<file path="src/rtl/punc_exec_unit.sv">
// rtl/punc_exec_unit.sv - PUnC execute/writeback unit: register file, ALU, shifts, NZP
// Define PUNC_EXEC_MUL_EN to build the iterative shift-add multiplier (op 6); otherwise op 6 is illegal.
module punc_exec_unit #(
  parameter int WIDTH    = 16,
  parameter int NUM_REGS = 8
) (
  input  logic                        clk,
  input  logic                        rst,
  input  logic                        op_valid,
  output logic                        op_ready,
  input  logic [2:0]                  op_code,
  input  logic [$clog2(NUM_REGS)-1:0] op_dst,
  input  logic [$clog2(NUM_REGS)-1:0] op_src0,
  input  logic [$clog2(NUM_REGS)-1:0] op_src1,
  input  logic [WIDTH-1:0]            op_imm,
  input  logic                        op_use_imm,
  input  logic                        op_cc_ld,
  output logic                        res_valid,
  output logic [WIDTH-1:0]            res_data,
  output logic                        res_illegal,
  output logic                        n,
  output logic                        z,
  output logic                        p,
  output logic                        busy,
  input  logic [$clog2(NUM_REGS)-1:0] rf_debug_addr,
  output logic [WIDTH-1:0]            rf_debug_data
);
  localparam int AW = $clog2(NUM_REGS);
  localparam int SW = $clog2(WIDTH);

`ifdef PUNC_EXEC_MUL_EN
  typedef enum logic [1:0] {S_IDLE, S_EXEC, S_MUL} state_t;
`else
  typedef enum logic [1:0] {S_IDLE, S_EXEC} state_t;
`endif

  state_t            state, state_nx;
  logic [WIDTH-1:0]  rf [NUM_REGS];
  logic [WIDTH-1:0]  a_q, b_q, b_in;
  logic [2:0]        code_q;
  logic [AW-1:0]     dst_q;
  logic              cc_q;
  logic              accept;
  logic [WIDTH-1:0]  exec_res, wb_data;
  logic              exec_ill, wb_en, wb_ill;

`ifdef PUNC_EXEC_MUL_EN
  logic [WIDTH-1:0]  acc_q, mul_sum;
  logic [SW-1:0]     cnt_q;
  logic              mul_last;

  // A shifts left and B shifts right each cycle, so B[0] always selects the current partial product
  assign mul_sum  = acc_q + (b_q[0] ? a_q : '0);
  assign mul_last = (cnt_q == SW'(WIDTH - 1));
`endif

  assign b_in          = op_use_imm ? op_imm : rf[op_src1];
  assign accept        = op_valid && op_ready;
  assign busy          = ~op_ready;
  assign rf_debug_data = rf[rf_debug_addr];

  always_comb begin
    exec_res = '0;
    exec_ill = 1'b0;
    case (code_q)
      3'd0:    exec_res = a_q + b_q;
      3'd1:    exec_res = a_q & b_q;
      3'd2:    exec_res = ~a_q;
      3'd3:    exec_res = a_q;
      3'd4:    exec_res = a_q << b_q[SW-1:0];
      3'd5:    exec_res = $signed(a_q) >>> b_q[SW-1:0];
      default: exec_ill = 1'b1;
    endcase
  end

  always_ff @(posedge clk or negedge rst) begin
    if (!rst) state <= S_IDLE;
    else      state <= state_nx;
  end

  always_comb begin
    state_nx = state;
    op_ready = 1'b0;
    wb_en    = 1'b0;
    wb_ill   = 1'b0;
    wb_data  = exec_res;
    case (state)
      S_IDLE: begin
        op_ready = 1'b1;
        if (op_valid) begin
`ifdef PUNC_EXEC_MUL_EN
          state_nx = (op_code == 3'd6) ? S_MUL : S_EXEC;
`else
          state_nx = S_EXEC;
`endif
        end
      end
      S_EXEC: begin
        wb_en    = 1'b1;
        wb_ill   = exec_ill;
        state_nx = S_IDLE;
      end
`ifdef PUNC_EXEC_MUL_EN
      S_MUL: begin
        if (mul_last) begin
          wb_en    = 1'b1;
          wb_data  = mul_sum;
          state_nx = S_IDLE;
        end
      end
`endif
      default: state_nx = S_IDLE;
    endcase
  end

  always_ff @(posedge clk or negedge rst) begin
    if (!rst) begin
      for (int i = 0; i < NUM_REGS; i++) rf[i] <= '0;
      a_q         <= '0;
      b_q         <= '0;
      code_q      <= '0;
      dst_q       <= '0;
      cc_q        <= 1'b0;
      res_valid   <= 1'b0;
      res_data    <= '0;
      res_illegal <= 1'b0;
      n           <= 1'b0;
      z           <= 1'b0;
      p           <= 1'b0;
`ifdef PUNC_EXEC_MUL_EN
      acc_q       <= '0;
      cnt_q       <= '0;
`endif
    end else begin
      res_valid <= 1'b0;
      if (accept) begin
        a_q    <= rf[op_src0];
        b_q    <= b_in;
        code_q <= op_code;
        dst_q  <= op_dst;
        cc_q   <= op_cc_ld;
`ifdef PUNC_EXEC_MUL_EN
        acc_q  <= '0;
        cnt_q  <= '0;
`endif
      end
`ifdef PUNC_EXEC_MUL_EN
      if (state == S_MUL) begin
        acc_q <= mul_sum;
        a_q   <= a_q << 1;
        b_q   <= b_q >> 1;
        cnt_q <= cnt_q + 1'b1;
      end
`endif
      // Illegal ops still strobe res_valid but leave the RF and NZP untouched
      if (wb_en) begin
        res_valid   <= 1'b1;
        res_illegal <= wb_ill;
        res_data    <= wb_ill ? '0 : wb_data;
        if (!wb_ill) begin
          rf[dst_q] <= wb_data;
          if (cc_q) begin
            n <= wb_data[WIDTH-1];
            z <= (wb_data == '0);
            p <= !wb_data[WIDTH-1] && (wb_data != '0);
          end
        end
      end
    end
  end
endmodule
</file>
<file path="config.mk">
export PLATFORM = asap7
export DESIGN_NAME = punc_exec_unit
export DESIGN_NICKNAME = d
export VERILOG_FILES = /design/src/rtl/punc_exec_unit.sv
export SDC_FILE = /design/constraint.sdc
export NUM_CORES = 1
export LEC_CHECK = 0
export BUFFER_PORTS_ARGS = -buffer_cell BUFx2_ASAP7_75t_R
export CAP_MARGIN = 10
export CORE_MARGIN = 1
export CORE_UTILIZATION = 41
export CORNER = WC
export CTS_BUF_LIST = BUFx4_ASAP7_75t_R BUFx8_ASAP7_75t_R BUFx16f_ASAP7_75t_R
export CTS_CLUSTER_DIAMETER = 8
export DETAILED_ROUTE_END_ITERATION = 7
export GPL_ROUTABILITY_DRIVEN = 0
export PLACE_DENSITY = 0.65
export SYNTH_ARGS = -nofsm -noshare
export SYNTH_HDL_FRONTEND = slang
export SYNTH_SLANG_ARGS = --single-unit
</file>
<file path="constraint.sdc">
# times in ps, capacitances in fF
create_clock -name clk -period 1140 [get_ports clk]
set_input_delay 228 -clock clk [delete_from_list [all_inputs] [get_ports clk]]
set_output_delay 228 -clock clk [all_outputs]
set_load 2 [all_outputs]
</file>
After elaboration in Yosys (flattened, before gate mapping). Index checks and enable logic that the tools add are counted.

Bits of input ports: 36. Output and inout port bits: 39. Register bits: 190.

Reductions and logical operators: 11. Eq/ne operators: 7. Add/sub/neg operators: 1. Mux-type cells: 22. Shift-type cells: 2. Order comparisons: 5. Bitwise logic cells: 8.

Operators by type and width (count): 16-bit binary-select mux with 3-bit select (3); 16-bit 2-to-1 mux (9); 128-bit bitwise mux (1); 16-bit one-hot mux with 6 select lines (1); 16-bit demux with 3-bit select (1); 16-bit adder (1); 16-bit bitwise AND (1); 4-bit greater-or-equal comparator (second input constant) (4); 16-bit logical NOT (1); 16-bit inverter (1); 3-bit inverter with 4-bit output (4); 16-bit nonzero test (1); 16-bit by 4-bit << shifter with 16-bit output (1); 16-bit by 4-bit >>> shifter with 16-bit output (1); 3-bit by 2-bit == test with 1-bit output (second input constant) (2); 3-bit == test (second input constant) (2); 6-bit OR reduction (1); 1-bit 2-to-1 mux (5); 4-bit by 1-bit less-than comparator with 1-bit output (second input constant) (1); 2-bit 2-to-1 mux (2); 3-bit by 1-bit == test with 1-bit output (second input constant) (1); 1-bit logical AND (3); 3-bit logical NOT (1); 3-bit AND reduction (1); other kinds (6) (7).

Longest topological paths before layout. Gate-level depths: netlist (run 1).

Depth after elaboration: 6. Mapped depth: 16. Gate-level depth less buffers: 11.

Worst setup path after synthesis (run 1). No wires, ideal clock.

Kind: reg2reg. Start point: reg b_q[0]. End point: reg z. Data required time: 1100.3 ps. Buffers on the path: 5. Arrival: 840.6 ps. Library setup time: 39.7 ps. Slack: 259.7 ps. Cell stages (with the launch flop): 17. Cell sequence: DFFASRHQNx1 BUFx4f BUFx3 BUFx3 BUFx2 NOR2x1 FAx1 NAND2x1 OA211x2 OA21x2 AO21x1 OR3x1 BUFx2 OR5x1 OR5x1 OR5x1 OAI22x1.

Cells in the longest elaborated chain, start to end: 3. Elaborated cells on any way between the ends: 6. Classes of those cells: add/sub (1); shift (2); mux (1); bitwise (1); reduce/logical (1).

RTL lines: start, declared (line 39) `logic [WIDTH-1:0] a_q, b_q, b_in;`; start signal, assigned (line 138) `b_q <= b_in;`; 16-bit adder (tied with other cells) (line 66) `3'd0: exec_res = a_q + b_q;`; 16-bit one-hot mux with 6 select lines (*) (line 65) `case (code_q)`; 16-bit logical NOT (*) (line 164) `z <= (wb_data == '0);`; end signal, assigned (line 164); end, declared (line 22) `output logic z,`.

Mark *: on every way between the ends. The rest lies on a longest branch, timed or not. A chain may end at the register's enable or synchronous reset.

Final worst setup path (run 1).
Start point: in rf_debug_addr[1]. End point: out rf_debug_data[3].

Cells in the longest elaborated chain, start to end: 4.

RTL lines: start, declared (line 25) `input logic [$clog2(NUM_REGS)-1:0] rf_debug_addr,`; 3-bit inverter with 4-bit output (implied by the code) (line 60) `assign rf_debug_data = rf[rf_debug_addr];`; 16-bit binary-select mux with 3-bit select (line 60); 16-bit 2-to-1 mux (implied by the code) (2 in series) (line 60); end, declared (line 26) `output logic [WIDTH-1:0] rf_debug_data`.

No other way between the ends. The select of a mux whose other input is x is not followed.

==> report_table.html, run 1 <==
<table>
<tr><th>Metric</th><th>Value</th></tr>
<tr><th colspan="2">Status</th></tr>
<tr><td>Outcome</td><td>completed</td></tr>
<tr><th colspan="2">Routing</th></tr>
<tr><td>Final ANT Viol Nets</td><td>0</td></tr>
<tr><td>Mean routed wirelength per cell</td><td>approximately 2.9 um</td></tr>
<tr><td>Violation count after the first detailed-route iteration</td><td>slightly above 600</td></tr>
<tr><td>M2 Routed Length</td><td>roughly 2300 um</td></tr>
<tr><td>DRC Markers</td><td>0</td></tr>
<tr><td>M4 wire length</td><td>760 um</td></tr>
<tr><td>Average vias per placed instance</td><td>roughly 8.6</td></tr>
<tr><td>Routed via count</td><td>approximately 19000</td></tr>
<tr><td>M3 Routed Length</td><td>3110 um</td></tr>
<tr><td>Sum of routed wire length over all layers</td><td>6280 um</td></tr>
<tr><td>Total iterations of the first detailed-routing run</td><td>4</td></tr>
<tr><th colspan="2">Die</th></tr>
<tr><td>Die Width</td><td>about 25 um</td></tr>
<tr><td>Count of pins on the block boundary</td><td>75</td></tr>
<tr><td>Initial core utilization</td><td>about two fifths</td></tr>
<tr><td>Vertical extent of the die</td><td>25.4 um</td></tr>
<tr><td>Core ar.</td><td>542 um^2</td></tr>
<tr><td>Number of cell rows</td><td>between 80 and 90</td></tr>
<tr><td>Total die area</td><td>645 um^2</td></tr>
<tr><th colspan="2">Clocking</th></tr>
<tr><td>TritonCTS Sinks</td><td>around 190</td></tr>
<tr><td>Setup repair bufs after CTS</td><td>0</td></tr>
<tr><td>CTS max path bufs</td><td>2</td></tr>
<tr><td>Root buf cell</td><td>BUFx8_ASAP7_75t_R</td></tr>
<tr><td>Clock network latency to the later pin of the worst-skew pair</td><td>around 120 ps</td></tr>
<tr><td>Clock-pin slew of the registers on the worst-case setup and hold paths</td><td>22 ps</td></tr>
<tr><td>Number of levels in the clock H-tree</td><td>4</td></tr>
<tr><td>Resize count post-CTS</td><td>0</td></tr>
<tr><td>Clock tree from TritonCTS</td><td>built</td></tr>
<tr><td>Number of buffers added to fix hold violations after cts</td><td>0</td></tr>
<tr><td>TritonCTS buffer count</td><td>17</td></tr>
<tr><th colspan="2">Yosys</th></tr>
<tr><td>Most frequent cell after synthesis</td><td>NAND2x1_ASAP7_75t_R</td></tr>
<tr><td>Top cell types by occurrence after synthesis</td><td>NAND2x1_ASAP7_75t_R (359), OA211x2_ASAP7_75t_R (239), OA21x2_ASAP7_75t_R (194)</td></tr>
<tr><td>Synthesis-stage register bit count</td><td>about 190</td></tr>
<tr><td>Dominant cells by area after synthesis</td><td>DFFASRHQNx1_ASAP7_75t_R (32%), NAND2x1_ASAP7_75t_R (14%), OA211x2_ASAP7_75t_R (12%)</td></tr>
<tr><td>Count of unique library cells instantiated by Yosys</td><td>45</td></tr>
<tr><td>Ys async rst share</td><td>100%</td></tr>
<tr><td>Syn_area_per_cell</td><td>0.123 um^2</td></tr>
<tr><td>Instance count of the mapped netlist</td><td>between 1500 and 2000</td></tr>
<tr><td>Number of warnings printed during yosys synthesis</td><td>1</td></tr>
<tr><td>Post-synth design cell area</td><td>224 um^2</td></tr>
<tr><td>Most used DFF post-synth</td><td>DFFASRHQNx1_ASAP7_75t_R</td></tr>
<tr><td>Post-synth top area share</td><td>between 30% and 40%</td></tr>
<tr><td>Library cell with the largest summed area after synthesis</td><td>DFFASRHQNx1_ASAP7_75t_R</td></tr>
<tr><td>Register area share after synthesis</td><td>approximately a third</td></tr>
<tr><th colspan="2">Worst hold path</th></tr>
<tr><td>Terminating pin of the worst hold path</td><td>n</td></tr>
<tr><td>Cells on Worst Hold Path</td><td>1</td></tr>
<tr><td>Classification of the worst-slack hold path</td><td>register to register</td></tr>
<tr><td>Launch instance of the worst min-delay path</td><td>n</td></tr>
<tr><th colspan="2">STA</th></tr>
<tr><td>Measured slew at the worst slew-check pin</td><td>slightly below 300 ps</td></tr>
<tr><td>Final Hold Fails</td><td>0</td></tr>
<tr><td>Final setup violating endpoints</td><td>0</td></tr>
<tr><td>Crit path time final</td><td>993 ps</td></tr>
<tr><td>Worst slew margin relative to its limit</td><td>9.49%</td></tr>
<tr><td>Maximum frequency from static timing analysis</td><td>between 1000 and 1500 MHz</td></tr>
<tr><td>Setup Skew</td><td>10.2 ps</td></tr>
<tr><td>Total Neg Setup Slack</td><td>0 ps</td></tr>
<tr><td>Portion of the clock cycle consumed by the worst path in the final layout</td><td>87.1%</td></tr>
<tr><td>Unrepaired setup endpoints after global routing</td><td>false</td></tr>
<tr><td>Slew Viols, Final</td><td>0</td></tr>
<tr><th colspan="2">Power</th></tr>
<tr><td>Power density over the cells</td><td>approximately 4000 mW/mm^2</td></tr>
<tr><td>Leakage power total</td><td>around 2200 nW</td></tr>
<tr><td>Largest vdd supply drop</td><td>1440 uV</td></tr>
<tr><th colspan="2">Setup path</th></tr>
<tr><td>Required time at the endpoint of the critical path</td><td>between 900 and 1000 ps</td></tr>
<tr><td>Worst reg-to-reg path cell count</td><td>9</td></tr>
<tr><td>Crit end category</td><td>output port</td></tr>
<tr><td>FF-to-FF setup slack</td><td>between 200 and 250 ps</td></tr>
<tr><td>Arrival time of data at the critical path endpoint</td><td>765 ps</td></tr>
<tr><td>Critical path start-end classification</td><td>primary input to output port</td></tr>
<tr><td>Critical R2R Launch</td><td>code_q[1]</td></tr>
<tr><td>Kind of start point of the critical path</td><td>primary input</td></tr>
<tr><td>Critical path fanouts, max</td><td>37</td></tr>
<tr><td>Reg-to-reg endpoint</td><td>z</td></tr>
<tr><th colspan="2">Global route</th></tr>
<tr><td>Vias in the first global route</td><td>15464</td></tr>
<tr><td>Global Route Usage Sum</td><td>a little under an eighth</td></tr>
<tr><td>Global-route wire length before repair</td><td>9220 um</td></tr>
<tr><td>Maximum number of pins on one net before global-route repair</td><td>84</td></tr>
<tr><td>GRT Residual Overflow</td><td>0</td></tr>
<tr><th colspan="2">Layout</th></tr>
<tr><td>Post-synthesis to final-layout area growth</td><td>7.06%</td></tr>
<tr><td>Post-layout instance area</td><td>240 um^2</td></tr>
<tr><td>Multi-input combinational cell area</td><td>roughly 130 um^2</td></tr>
<tr><td>Register area</td><td>about 72 um^2</td></tr>
<tr><td>Share of final-layout standard cells stronger than drive strength 1</td><td>between 30% and 40%</td></tr>
<tr><td>Fill count</td><td>approximately 2800</td></tr>
<tr><td>Net count, final</td><td>2008</td></tr>
<tr><td>Antenna Cells</td><td>0</td></tr>
<tr><th colspan="2">Placement</th></tr>
<tr><td>Placement-stage cell area</td><td>approximately 230 um^2</td></tr>
<tr><td>PortBufs</td><td>74</td></tr>
<tr><td>Final HPWL DP</td><td>4350 um</td></tr>
<tr><th colspan="2">Run</th></tr>
<tr><td>Max-capacitance violation count</td><td>0</td></tr>
</table>
==> state kept, by name (all words and copies together), names as in the netlist <==
signal,count
dst_q,3
a_q,16
cc_q,1
state,1
code_q,3
z,1
b_q,16
res_valid,1
rf,128
p,1
n,1
res_illegal,1
res_data,16
==> placed cells by master (no fill, tap or decap), types with 10 or more instances in the layout <==
master                   Yosys  layout
OAI21x1_ASAP7_75t_R         13      13
XNOR2x2_ASAP7_75t_R         14      14
OR2x2_ASAP7_75t_R           24      24
DFFASRHQNx1_ASAP7_75t_R    189     189
OA211x2_ASAP7_75t_R        239     239
AO32x1_ASAP7_75t_R          12      12
AOI21x1_ASAP7_75t_R         14      14
TIEHIx1_ASAP7_75t_R          1     189
OR4x1_ASAP7_75t_R           10      10
INVx1_ASAP7_75t_R          152     150
OR3x1_ASAP7_75t_R          128     128
AND3x1_ASAP7_75t_R          52      52
BUFx16f_ASAP7_75t_R          0      16
AO221x1_ASAP7_75t_R         10      10
XOR2x2_ASAP7_75t_R          14      14
AND2x2_ASAP7_75t_R          57      57
NAND2x1_ASAP7_75t_R        359     359
NOR2x1_ASAP7_75t_R          29      29
BUFx2_ASAP7_75t_R          137      86
OA21x2_ASAP7_75t_R         194     194
AO21x1_ASAP7_75t_R          89      89
==> critical path: stages <==
cell                 delay [ps]
BUFx2_ASAP7_75t_R           111
INVx1_ASAP7_75t_R           170
OA211x2_ASAP7_75t_R         116
OR3x1_ASAP7_75t_R            47
AND2x2_ASAP7_75t_R           36
BUFx2_ASAP7_75t_R            34
==> layout make-up <==
type	instances	area share, %
multi-input cells	1318	55.4
flip-flops and latches	189	29.8
tie cells	189	3.44
repair buffers	98	3.15
inverters	158	2.93
clock buffers	17	2.21
well taps	172	2.09
clock inverters	15	0.928
==> where the power goes <==
group | total (mW) | internal (mW) | switching (mW) | leakage, nW
clock | 0.157 | 0.0855 | 0.0712 | 144
sequential | 0.342 | 0.249 | 0.0927 | 467
combinational | 0.467 | 0.251 | 0.215 | 1560
==> per-stage QoR <==
stage	util [%]	std cells	power (mW)	hold WS [ps]	setup WS [ps]
finish	44.4	2156	0.966	83.6	147
global route	44.4	2156	0.995	87.6	134
CTS	44.4	2156	0.960	84.6	160
detailed placement	43.0	2124	0.802	84.8	162
global placement	43.0	2124	0.799	83.9	169
floorplan	-	2015	0.733	79.8	260
==> cell families after synthesis <==
logic type               after synthesis  synth area share (%)
adder cells (fa/ha/maj)                8                 0.500
AND/OR/NAND/NOR                      679                  26.9
AO/OA/AOI/OAI                        603                  30.0
flip-flops                           189                  31.9
other                                  1                0.0195
XOR/XNOR                              28                  2.00
buffers and inverters                319                  8.70
==> worst max path at each step <==
| stage | slack (ps) | start | cells past startpoint | end |
|---|---|---|---|---|
| after CTS | 160 | rf_debug_addr[1] | 6 | rf_debug_data[3] |
| after global routing | 134 | rf_debug_addr[1] | 6 | rf_debug_data[3] |
| after global placement | 169 | rf_debug_addr[1] | 6 | rf_debug_data[3] |
| after floorplan | 260 | b_q[0] | 16 | z |
| after detailed placement | 162 | rf_debug_addr[1] | 6 | rf_debug_data[3] |
| final | 147 | rf_debug_addr[1] | 6 | rf_debug_data[3] |
==> layer usage <==
layer,up-vias,GRT usage [%],share of wire (%)
M1,6447,-,-
M2,10501,27.9,37
M3,1435,23.4,49
M4,129,2.65,12
M5,2,1.87,1.8
M6,0,0,0
M7,-,0,0
Power figures use the tool's default switching activity.
==> inputs of run 2 (changes only) <==
--- a/config.mk
+++ b/config.mk
@@ -8,13 +8,14 @@
 export BUFFER_PORTS_ARGS = -buffer_cell BUFx2_ASAP7_75t_R
 export CAP_MARGIN = 10
 export CORE_MARGIN = 1
-export CORE_UTILIZATION = 41
+export CORE_UTILIZATION = 61
 export CORNER = WC
 export CTS_BUF_LIST = BUFx4_ASAP7_75t_R BUFx8_ASAP7_75t_R BUFx16f_ASAP7_75t_R
 export CTS_CLUSTER_DIAMETER = 8
 export DETAILED_ROUTE_END_ITERATION = 7
 export GPL_ROUTABILITY_DRIVEN = 0
-export PLACE_DENSITY = 0.65
+export PLACE_DENSITY = 0.87
 export SYNTH_ARGS = -nofsm -noshare
 export SYNTH_HDL_FRONTEND = slang
 export SYNTH_SLANG_ARGS = --single-unit
+export TNS_END_PERCENT = 10
==> run 2 against run 1 <==
  * Die area is 30% lower
  * Setup slack gained 82 ps
  * Critical path depth increased by 1
  * Hold slack worse by 14 ps
  * Clock-buffer cell count increased by 1
  * Non-clock buffer count down 1
  * Routed wire length shrank 4.7%
==> report_table.html, run 2 (synthesized netlist as in run 1, its figures left out) <==
<table>
<tr><th>Metric</th><th>Value</th></tr>
<tr><th colspan="2">Status</th></tr>
<tr><td>Outcome</td><td>completed</td></tr>
<tr><th colspan="2">Setup path</th></tr>
<tr><td>Cell-by-cell listing of the critical path</td><td>BUFx4, BUFx5, NAND2x1, OA211x2, OR3x1, OA21x2, BUFx2</td></tr>
<tr><td>Timing startpoint of the critical path</td><td>rf_debug_addr[0]</td></tr>
<tr><td>FF-to-FF setup slack</td><td>233 ps (+2 ps)</td></tr>
<tr><td>Destination of the critical timing path</td><td>rf_debug_data[15]</td></tr>
<tr><td>Arrival time of data at the critical path endpoint</td><td>683 ps (-82 ps)</td></tr>
<tr><td>Max stage delay on crit path</td><td>118 ps (-52 ps)</td></tr>
<tr><td>Crit end category</td><td>output port</td></tr>
<tr><td>Reg-to-reg endpoint</td><td>z</td></tr>
<tr><td>Kind of start point of the critical path</td><td>primary input</td></tr>
<tr><td>Critical path fanouts, max</td><td>68 (+84%)</td></tr>
<tr><td>Required time at the endpoint of the critical path</td><td>912 ps (about the same)</td></tr>
<tr><td>Critical path start-end classification</td><td>primary input to output port</td></tr>
<tr><td>Critical R2R Launch</td><td>code_q[2]</td></tr>
<tr><td>Max stage delay cell, worst path</td><td>BUFx5_ASAP7_75t_R</td></tr>
<tr><td>Worst reg-to-reg path cell count</td><td>9 (unchanged)</td></tr>
<tr><th colspan="2">Clocking</th></tr>
<tr><td>Clock-pin slew of the registers on the worst-case setup and hold paths</td><td>25 ps (+3 ps)</td></tr>
<tr><td>TritonCTS buffer count</td><td>17 (unchanged)</td></tr>
<tr><td>TritonCTS Sinks</td><td>189 (unchanged)</td></tr>
<tr><td>Resize count post-CTS</td><td>0 (unchanged)</td></tr>
<tr><td>Number of buffers added to fix hold violations after cts</td><td>0 (unchanged)</td></tr>
<tr><td>Clock network latency to the later pin of the worst-skew pair</td><td>168 ps (+49 ps)</td></tr>
<tr><td>CTS max path bufs</td><td>2 (unchanged)</td></tr>
<tr><td>Setup repair bufs after CTS</td><td>0 (unchanged)</td></tr>
<tr><td>Number of levels in the clock H-tree</td><td>4 (unchanged)</td></tr>
<tr><td>Clock tree from TritonCTS</td><td>built</td></tr>
<tr><td>Root buf cell</td><td>BUFx4_ASAP7_75t_R</td></tr>
<tr><th colspan="2">Layout</th></tr>
<tr><td>Fill count</td><td>1868 (-32%)</td></tr>
<tr><td>Most common cell after layout, fill and taps aside</td><td>NAND2x1_ASAP7_75t_R</td></tr>
<tr><td>Share of the core filled with cells</td><td>66.4% (+22 points)</td></tr>
<tr><td>Max reg flops</td><td>128 (unchanged)</td></tr>
<tr><td>Register with the most flip-flops</td><td>rf</td></tr>
<tr><td>Antenna Cells</td><td>0 (unchanged)</td></tr>
<tr><td>Net count, final</td><td>2007 (-0.050%)</td></tr>
<tr><td>Post-synthesis to final-layout area growth</td><td>6.81%</td></tr>
<tr><td>Share of final-layout standard cells stronger than drive strength 1</td><td>35.6% (-0.083 points)</td></tr>
<tr><td>Register area</td><td>71.6 um^2 (unchanged)</td></tr>
<tr><td>Top library cells by usage in the layout, fill and taps aside</td><td>NAND2x1_ASAP7_75t_R (359), OA211x2_ASAP7_75t_R (239), OA21x2_ASAP7_75t_R (194)</td></tr>
<tr><td>Multi-input combinational cell area</td><td>133 um^2 (unchanged)</td></tr>
<tr><th colspan="2">Die</th></tr>
<tr><td>Core ar.</td><td>361 um^2 (-33%)</td></tr>
<tr><td>Initial core utilization</td><td>62.1% (+21 points)</td></tr>
<tr><td>Die Width</td><td>21.2 um (-17%)</td></tr>
<tr><td>Count of pins on the block boundary</td><td>75 (unchanged)</td></tr>
<tr><td>Total die area</td><td>449 um^2 (-30%)</td></tr>
<tr><td>Number of cell rows</td><td>70 (-19%)</td></tr>
<tr><td>Vertical extent of the die</td><td>21.2 um (-17%)</td></tr>
<tr><th colspan="2">Placement</th></tr>
<tr><td>Final HPWL DP</td><td>4090 um (-6.0%)</td></tr>
<tr><td>PortBufs</td><td>74 (unchanged)</td></tr>
<tr><th colspan="2">Routing</th></tr>
<tr><td>Average vias per placed instance</td><td>8.82 (+2.8%)</td></tr>
<tr><td>Sum of routed wire length over all layers</td><td>5990 um (-4.7%)</td></tr>
<tr><td>Total iterations of the first detailed-routing run</td><td>6 (+2)</td></tr>
<tr><td>Mean routed wirelength per cell</td><td>2.82 um (-3.2%)</td></tr>
<tr><td>Final ANT Viol Nets</td><td>0 (unchanged)</td></tr>
<tr><td>DRC Markers</td><td>0 (unchanged)</td></tr>
<tr><td>Violation count after the first detailed-route iteration</td><td>710 (+16%)</td></tr>
<tr><td>Routed via count</td><td>18732 (+1.2%)</td></tr>
<tr><th colspan="2">Global route</th></tr>
<tr><td>Global Route Usage Sum</td><td>15.7% (+4.2 points)</td></tr>
<tr><td>GRT Residual Overflow</td><td>0 (unchanged)</td></tr>
<tr><td>Global-route wire length before repair</td><td>8920 um (-3.3%)</td></tr>
<tr><td>Vias in the first global route</td><td>15957 (+3.2%)</td></tr>
<tr><td>Maximum number of pins on one net before global-route repair</td><td>90 (+7.1%)</td></tr>
<tr><th colspan="2">STA</th></tr>
<tr><td>Final setup violating endpoints</td><td>0 (unchanged)</td></tr>
<tr><td>Total Neg Setup Slack</td><td>0 ps (unchanged)</td></tr>
<tr><td>Measured slew at the worst slew-check pin</td><td>278 ps (-11.7 ps)</td></tr>
<tr><td>Worst slew margin relative to its limit</td><td>13.2% (+3.7 points)</td></tr>
<tr><td>Unrepaired setup endpoints after global routing</td><td>false</td></tr>
<tr><td>Slew Viols, Final</td><td>0 (unchanged)</td></tr>
<tr><td>Maximum frequency from static timing analysis</td><td>1100 MHz (+9.0%)</td></tr>
<tr><td>Setup Skew</td><td>14.3 ps (+4.11 ps)</td></tr>
<tr><td>Portion of the clock cycle consumed by the worst path in the final layout</td><td>79.9% (-7.2 points)</td></tr>
<tr><td>Crit path time final</td><td>911 ps (-82.4 ps)</td></tr>
<tr><td>Final Hold Fails</td><td>0 (unchanged)</td></tr>
<tr><th colspan="2">Run</th></tr>
<tr><td>Max-capacitance violation count</td><td>0 (unchanged)</td></tr>
<tr><th colspan="2">Power</th></tr>
<tr><td>Power density over the cells</td><td>4050 mW/mm^2 (+0.81%)</td></tr>
<tr><td>Leakage power total</td><td>2180 nW (about the same)</td></tr>
<tr><td>Largest vdd supply drop</td><td>1580 uV (+9.2%)</td></tr>
<tr><th colspan="2">Worst hold path</th></tr>
<tr><td>Classification of the worst-slack hold path</td><td>primary input to asynchronous set/reset pin</td></tr>
</table>
run 2: cell type report:
class	instances	area share [%]
Tap cell	140	1.70
Timing Repair Buffer	97	3.14
Tie cell	189	3.45
Inverter	158	2.93
Multi-Input combinational cell	1318	55.6
Sequential cell	189	29.9
Clock buffer	18	2.26
Clock inverter	14	1.06
run 2: power by group:
group / leakage [nW] / switching (mW) / internal, mW
Clock: 145 / 0.0713 / 0.0899
Sequential: 467 / 0.0946 / 0.248
Combinational: 1560 / 0.214 / 0.250
Total: 2180 / 0.380 / 0.589
run 2: worst max-delay path, delay by kind of cell:
kind / cells / cell delay [ps]
buffers and inverters: 3 / 268
AOI/OAI and AO/OA: 2 / 92
and+or+nand+nor: 2 / 74
run 2: worst min path at each step:
| stage | start | end | slack [ps] | depth (start not counted) |
|---|---|---|---|---|
| after detailed placement | n | n | 88 | 1 |
| after CTS | rst | rf[87] | 72 | 1 |
| after global routing | rst | rf[77] | 67 | 1 |
| final | rst | rf[77] | 70 | 1 |
| after global placement | n | n | 91 | 1 |
| after floorplan | z | z | 80 | 1 |
run 2: layer usage:
layer | up-vias | global-route usage, % | routed length [um]
M1 | 6445 | - | -
M2 | 9981 | 35.4 | 1720
M3 | 2035 | 32.2 | 2950
M4 | 255 | 5.45 | 1080
M5 | 14 | 3.60 | 211
M6 | 2 | 0 | 19
M7 | - | 0.162 | 7
run 2: metrics by stage:
step           worst slack [ps]  area, um^2  hold slack, ps  power (mW)  std cells
2_1_floorplan               260         233            79.8       0.733       2015
3_3_place_gp                253         232            91.0       0.791       2091
3_5_place_dp                249         232            88.1       0.798       2091
4_1_cts                     248         240            71.6       0.960       2123
5_1_grt                     224         240            67.0       0.995       2123
6_report                    229         240            69.5       0.971       2123
==> inputs of run 3 (changes only) <==
==> constraint.sdc (replaced) <==
# times in ps, capacitances in fF
create_clock -name clk -period 880 [get_ports clk]
set_input_delay 176 -clock clk [delete_from_list [all_inputs] [get_ports clk]]
set_output_delay 176 -clock clk [all_outputs]
set_load 2 [all_outputs]
==> run 3 against run 2 <==
  * Via count increased by 0.74%
  * Clock skew down 0.30 ps
  * Clock power grew 29%
  * Flip-flop and latch count unchanged
  * Final cell count increased by 0.66%
  * Combinational power up 32%
  * Global-route usage about the same
  * Sequential power increased by 29%
  * Power increased by 30%
  * Sequential share of layout area decreased by 0.12 points
  * Die area stayed put
  * Critical endpoint is now rf_debug_data[2]
  * Largest cell class unchanged
  * Highest routed layer is now M6
==> report_table.html, run 3 (synthesized netlist as in run 1, its figures left out) <==
<table>
<tr><th>Metric</th><th>Value</th></tr>
<tr><th colspan="2">Global route</th></tr>
<tr><td>Global Route Usage Sum</td><td>15.7% (+0.044 points)</td></tr>
<tr><td>Global routing usage on M4</td><td>5.73% (+0.28 points)</td></tr>
<tr><td>M2 capacity usage during global routing</td><td>35.3% (-0.087 points)</td></tr>
<tr><td>GRT Residual Overflow</td><td>0 (unchanged)</td></tr>
<tr><td>Global-route wire length before repair</td><td>8990 um (+0.72%)</td></tr>
<tr><td>Vias in the first global route</td><td>16057 (+0.63%)</td></tr>
<tr><td>Maximum number of pins on one net before global-route repair</td><td>84 (-6.7%)</td></tr>
<tr><td>Routing usage on M3</td><td>32.7% (+0.47 points)</td></tr>
<tr><td>Layer carrying the most global-route usage</td><td>M2</td></tr>
<tr><th colspan="2">Die</th></tr>
<tr><td>Number of cell rows</td><td>70 (unchanged)</td></tr>
<tr><td>Die Width</td><td>21.2 um (unchanged)</td></tr>
<tr><td>Core ar.</td><td>361 um^2 (unchanged)</td></tr>
<tr><td>Initial core utilization</td><td>62.1% (unchanged)</td></tr>
<tr><td>Count of pins on the block boundary</td><td>75 (unchanged)</td></tr>
<tr><td>Total die area</td><td>449 um^2 (unchanged)</td></tr>
<tr><td>Vertical extent of the die</td><td>21.2 um (unchanged)</td></tr>
<tr><th colspan="2">STA</th></tr>
<tr><td>Crit path time final</td><td>809 ps</td></tr>
<tr><td>Final setup violating endpoints</td><td>0 (unchanged)</td></tr>
<tr><td>Setup Skew</td><td>14.0 ps (-0.298 ps)</td></tr>
<tr><td>Final Hold Fails</td><td>0 (unchanged)</td></tr>
<tr><td>Measured slew at the worst slew-check pin</td><td>284 ps (+6.29 ps)</td></tr>
<tr><td>Slew Viols, Final</td><td>0 (unchanged)</td></tr>
<tr><td>Worst slew margin relative to its limit</td><td>11.2% (-2.0 points)</td></tr>
<tr><td>Unrepaired setup endpoints after global routing</td><td>false</td></tr>
<tr><td>Maximum frequency from static timing analysis</td><td>roughly 1200 MHz</td></tr>
<tr><td>Total Neg Setup Slack</td><td>0 ps (unchanged)</td></tr>
<tr><td>Portion of the clock cycle consumed by the worst path in the final layout</td><td>91.9%</td></tr>
<tr><td>Tightest hold margin</td><td>30.1 ps (-39.4 ps)</td></tr>
<tr><th colspan="2">Routing</th></tr>
<tr><td>Sum of routed wire length over all layers</td><td>6040 um (+0.87%)</td></tr>
<tr><td>Routed via count</td><td>18871 (+0.74%)</td></tr>
<tr><td>DRC Markers</td><td>0 (unchanged)</td></tr>
<tr><td>Average vias per placed instance</td><td>8.83 (about the same)</td></tr>
<tr><td>Violation count after the first detailed-route iteration</td><td>772 (+8.7%)</td></tr>
<tr><td>Final ANT Viol Nets</td><td>0 (unchanged)</td></tr>
<tr><td>Total iterations of the first detailed-routing run</td><td>4 (-2)</td></tr>
<tr><td>Mean routed wirelength per cell</td><td>2.83 um (+0.21%)</td></tr>
<tr><th colspan="2">Placement</th></tr>
<tr><td># placed instances</td><td>2105 (+0.67%)</td></tr>
<tr><td>PortBufs</td><td>74 (unchanged)</td></tr>
<tr><td>Final HPWL DP</td><td>4170 um (+1.9%)</td></tr>
<tr><th colspan="2">Layout</th></tr>
<tr><td>Number of standard cells in the final layout excluding fillers</td><td>2137 (+0.66%)</td></tr>
<tr><td>Max reg flops</td><td>128 (unchanged)</td></tr>
<tr><td>Top library cells by usage in the layout, fill and taps aside</td><td>NAND2x1_ASAP7_75t_R (359), OA211x2_ASAP7_75t_R (239), OA21x2_ASAP7_75t_R (194)</td></tr>
<tr><td>Post-synthesis to final-layout area growth</td><td>7.25%</td></tr>
<tr><td>Most common cell after layout, fill and taps aside</td><td>NAND2x1_ASAP7_75t_R</td></tr>
<tr><td>Register with the most flip-flops</td><td>rf</td></tr>
<tr><td>Net count, final</td><td>2021 (+0.70%)</td></tr>
<tr><td>Fill count</td><td>1830 (-2.0%)</td></tr>
<tr><td>Share of final-layout standard cells stronger than drive strength 1</td><td>36.0% (+0.45 points)</td></tr>
<tr><td>Antenna Cells</td><td>0 (unchanged)</td></tr>
<tr><th colspan="2">Clocking</th></tr>
<tr><td>Number of levels in the clock H-tree</td><td>4 (unchanged)</td></tr>
<tr><td>TritonCTS Sinks</td><td>189 (unchanged)</td></tr>
<tr><td>CTS max path bufs</td><td>2 (unchanged)</td></tr>
<tr><td>Clock tree from TritonCTS</td><td>built</td></tr>
<tr><td>Setup repair bufs after CTS</td><td>0 (unchanged)</td></tr>
<tr><td>Root buf cell</td><td>BUFx4_ASAP7_75t_R</td></tr>
<tr><td>TritonCTS buffer count</td><td>17 (unchanged)</td></tr>
<tr><td>Resize count post-CTS</td><td>0 (unchanged)</td></tr>
<tr><td>Clock-pin slew of the registers on the worst-case setup and hold paths</td><td>24 ps (about the same)</td></tr>
<tr><td>Clock network latency to the later pin of the worst-skew pair</td><td>164 ps (-3 ps)</td></tr>
<tr><td>Number of buffers added to fix hold violations after cts</td><td>0 (unchanged)</td></tr>
<tr><th colspan="2">Setup path</th></tr>
<tr><td>Required time at the endpoint of the critical path</td><td>704 ps (-208 ps)</td></tr>
<tr><td>Arrival time of data at the critical path endpoint</td><td>633 ps (-50 ps)</td></tr>
<tr><td>Kind of start point of the critical path</td><td>primary input</td></tr>
<tr><td>Crit end category</td><td>output port</td></tr>
<tr><td>Critical path fanouts, max</td><td>26 (-62%)</td></tr>
<tr><td>Critical path start-end classification</td><td>primary input to output port</td></tr>
<tr><th colspan="2">Worst hold path</th></tr>
<tr><td>Classification of the worst-slack hold path</td><td>primary input to asynchronous set/reset pin</td></tr>
<tr><th colspan="2">Power</th></tr>
<tr><td>Leakage power total</td><td>2200 nW (+1.2%)</td></tr>
<tr><td>Largest vdd supply drop</td><td>2130 uV (+35%)</td></tr>
<tr><td>Power density over the cells</td><td>5240 mW/mm^2 (+29%)</td></tr>
<tr><th colspan="2">Status</th></tr>
<tr><td>Outcome</td><td>completed</td></tr>
<tr><th colspan="2">Run</th></tr>
<tr><td>Max-capacitance violation count</td><td>0 (unchanged)</td></tr>
</table>
run 3: changes by cell type in the layout (fill, tap and decap cells not counted), moves of 2 or more:
| cell | delta |
|---|---|
| BUFx6f_ASAP7_75t_R | +3 |
| CKINVDCx5p33_ASAP7_75t_R | -2 |
| BUFx2_ASAP7_75t_R | +5 |
| INVx4_ASAP7_75t_R | +2 |
| BUFx3_ASAP7_75t_R | +5 |
run 3: critical path, stage by stage:
cell and delay, ps:
BUFx2_ASAP7_75t_R 79, INVx1_ASAP7_75t_R 138, OA211x2_ASAP7_75t_R 109, OR3x1_ASAP7_75t_R 46
AND2x2_ASAP7_75t_R 38, BUFx2_ASAP7_75t_R 35
run 3: final timing paths:
path	slack, ps	to	cells after the start	from
max	71	rf_debug_data[2]	6	rf_debug_addr[1]
min	30	rf[62]	1	rst
max reg2reg	93	z	10	b_q[1]
min reg2reg	88	n	1	n
max in group asynchronous	631	a_q[15]	2	rst
min in group clk	44	cc_q	2	op_cc_ld
run 3: power breakdown:
group / switching, mW / total (mW) / internal, mW
logic: 0.283 / 0.613 / 0.328
clock network: 0.0883 / 0.207 / 0.119
registers: 0.120 / 0.442 / 0.322
total: 0.491 / 1.26 / 0.769
run 3: per-stage QoR:
step / area (um^2) / setup slack (ps) / power, mW / util [%]
detailed placement: 233 / 92.8 / 1.04 / 64.5
floorplan: 233 / 9.69 / 0.950 / -
global placement: 233 / 95.4 / 1.03 / 64.5
finish: 241 / 70.9 / 1.26 / 66.6
CTS: 241 / 91.0 / 1.25 / 66.6
global route: 241 / 65.9 / 1.29 / 66.6
run 3: cell type report:
class | count | area [um^2] | share of cell area [%]
clock buffers | 20 | 5.69 | 2.36
multi-input cells | 1318 | 133 | 55.3
inverters | 158 | 7.03 | 2.92
repair buffers | 111 | 8.89 | 3.69
well taps | 140 | 4.08 | 1.70
clock inverters | 12 | 1.90 | 0.787
flip-flops and latches | 189 | 71.6 | 29.8
tie cells | 189 | 8.27 | 3.43
run 3: layer usage:
metal / wire [um] / part of all wire, %
M3: 3020 / 50
M4: 1120 / 19
M5: 164 / 2.7
M2: 1730 / 29
M7: 0 / 0
M6: 2 / 0.033
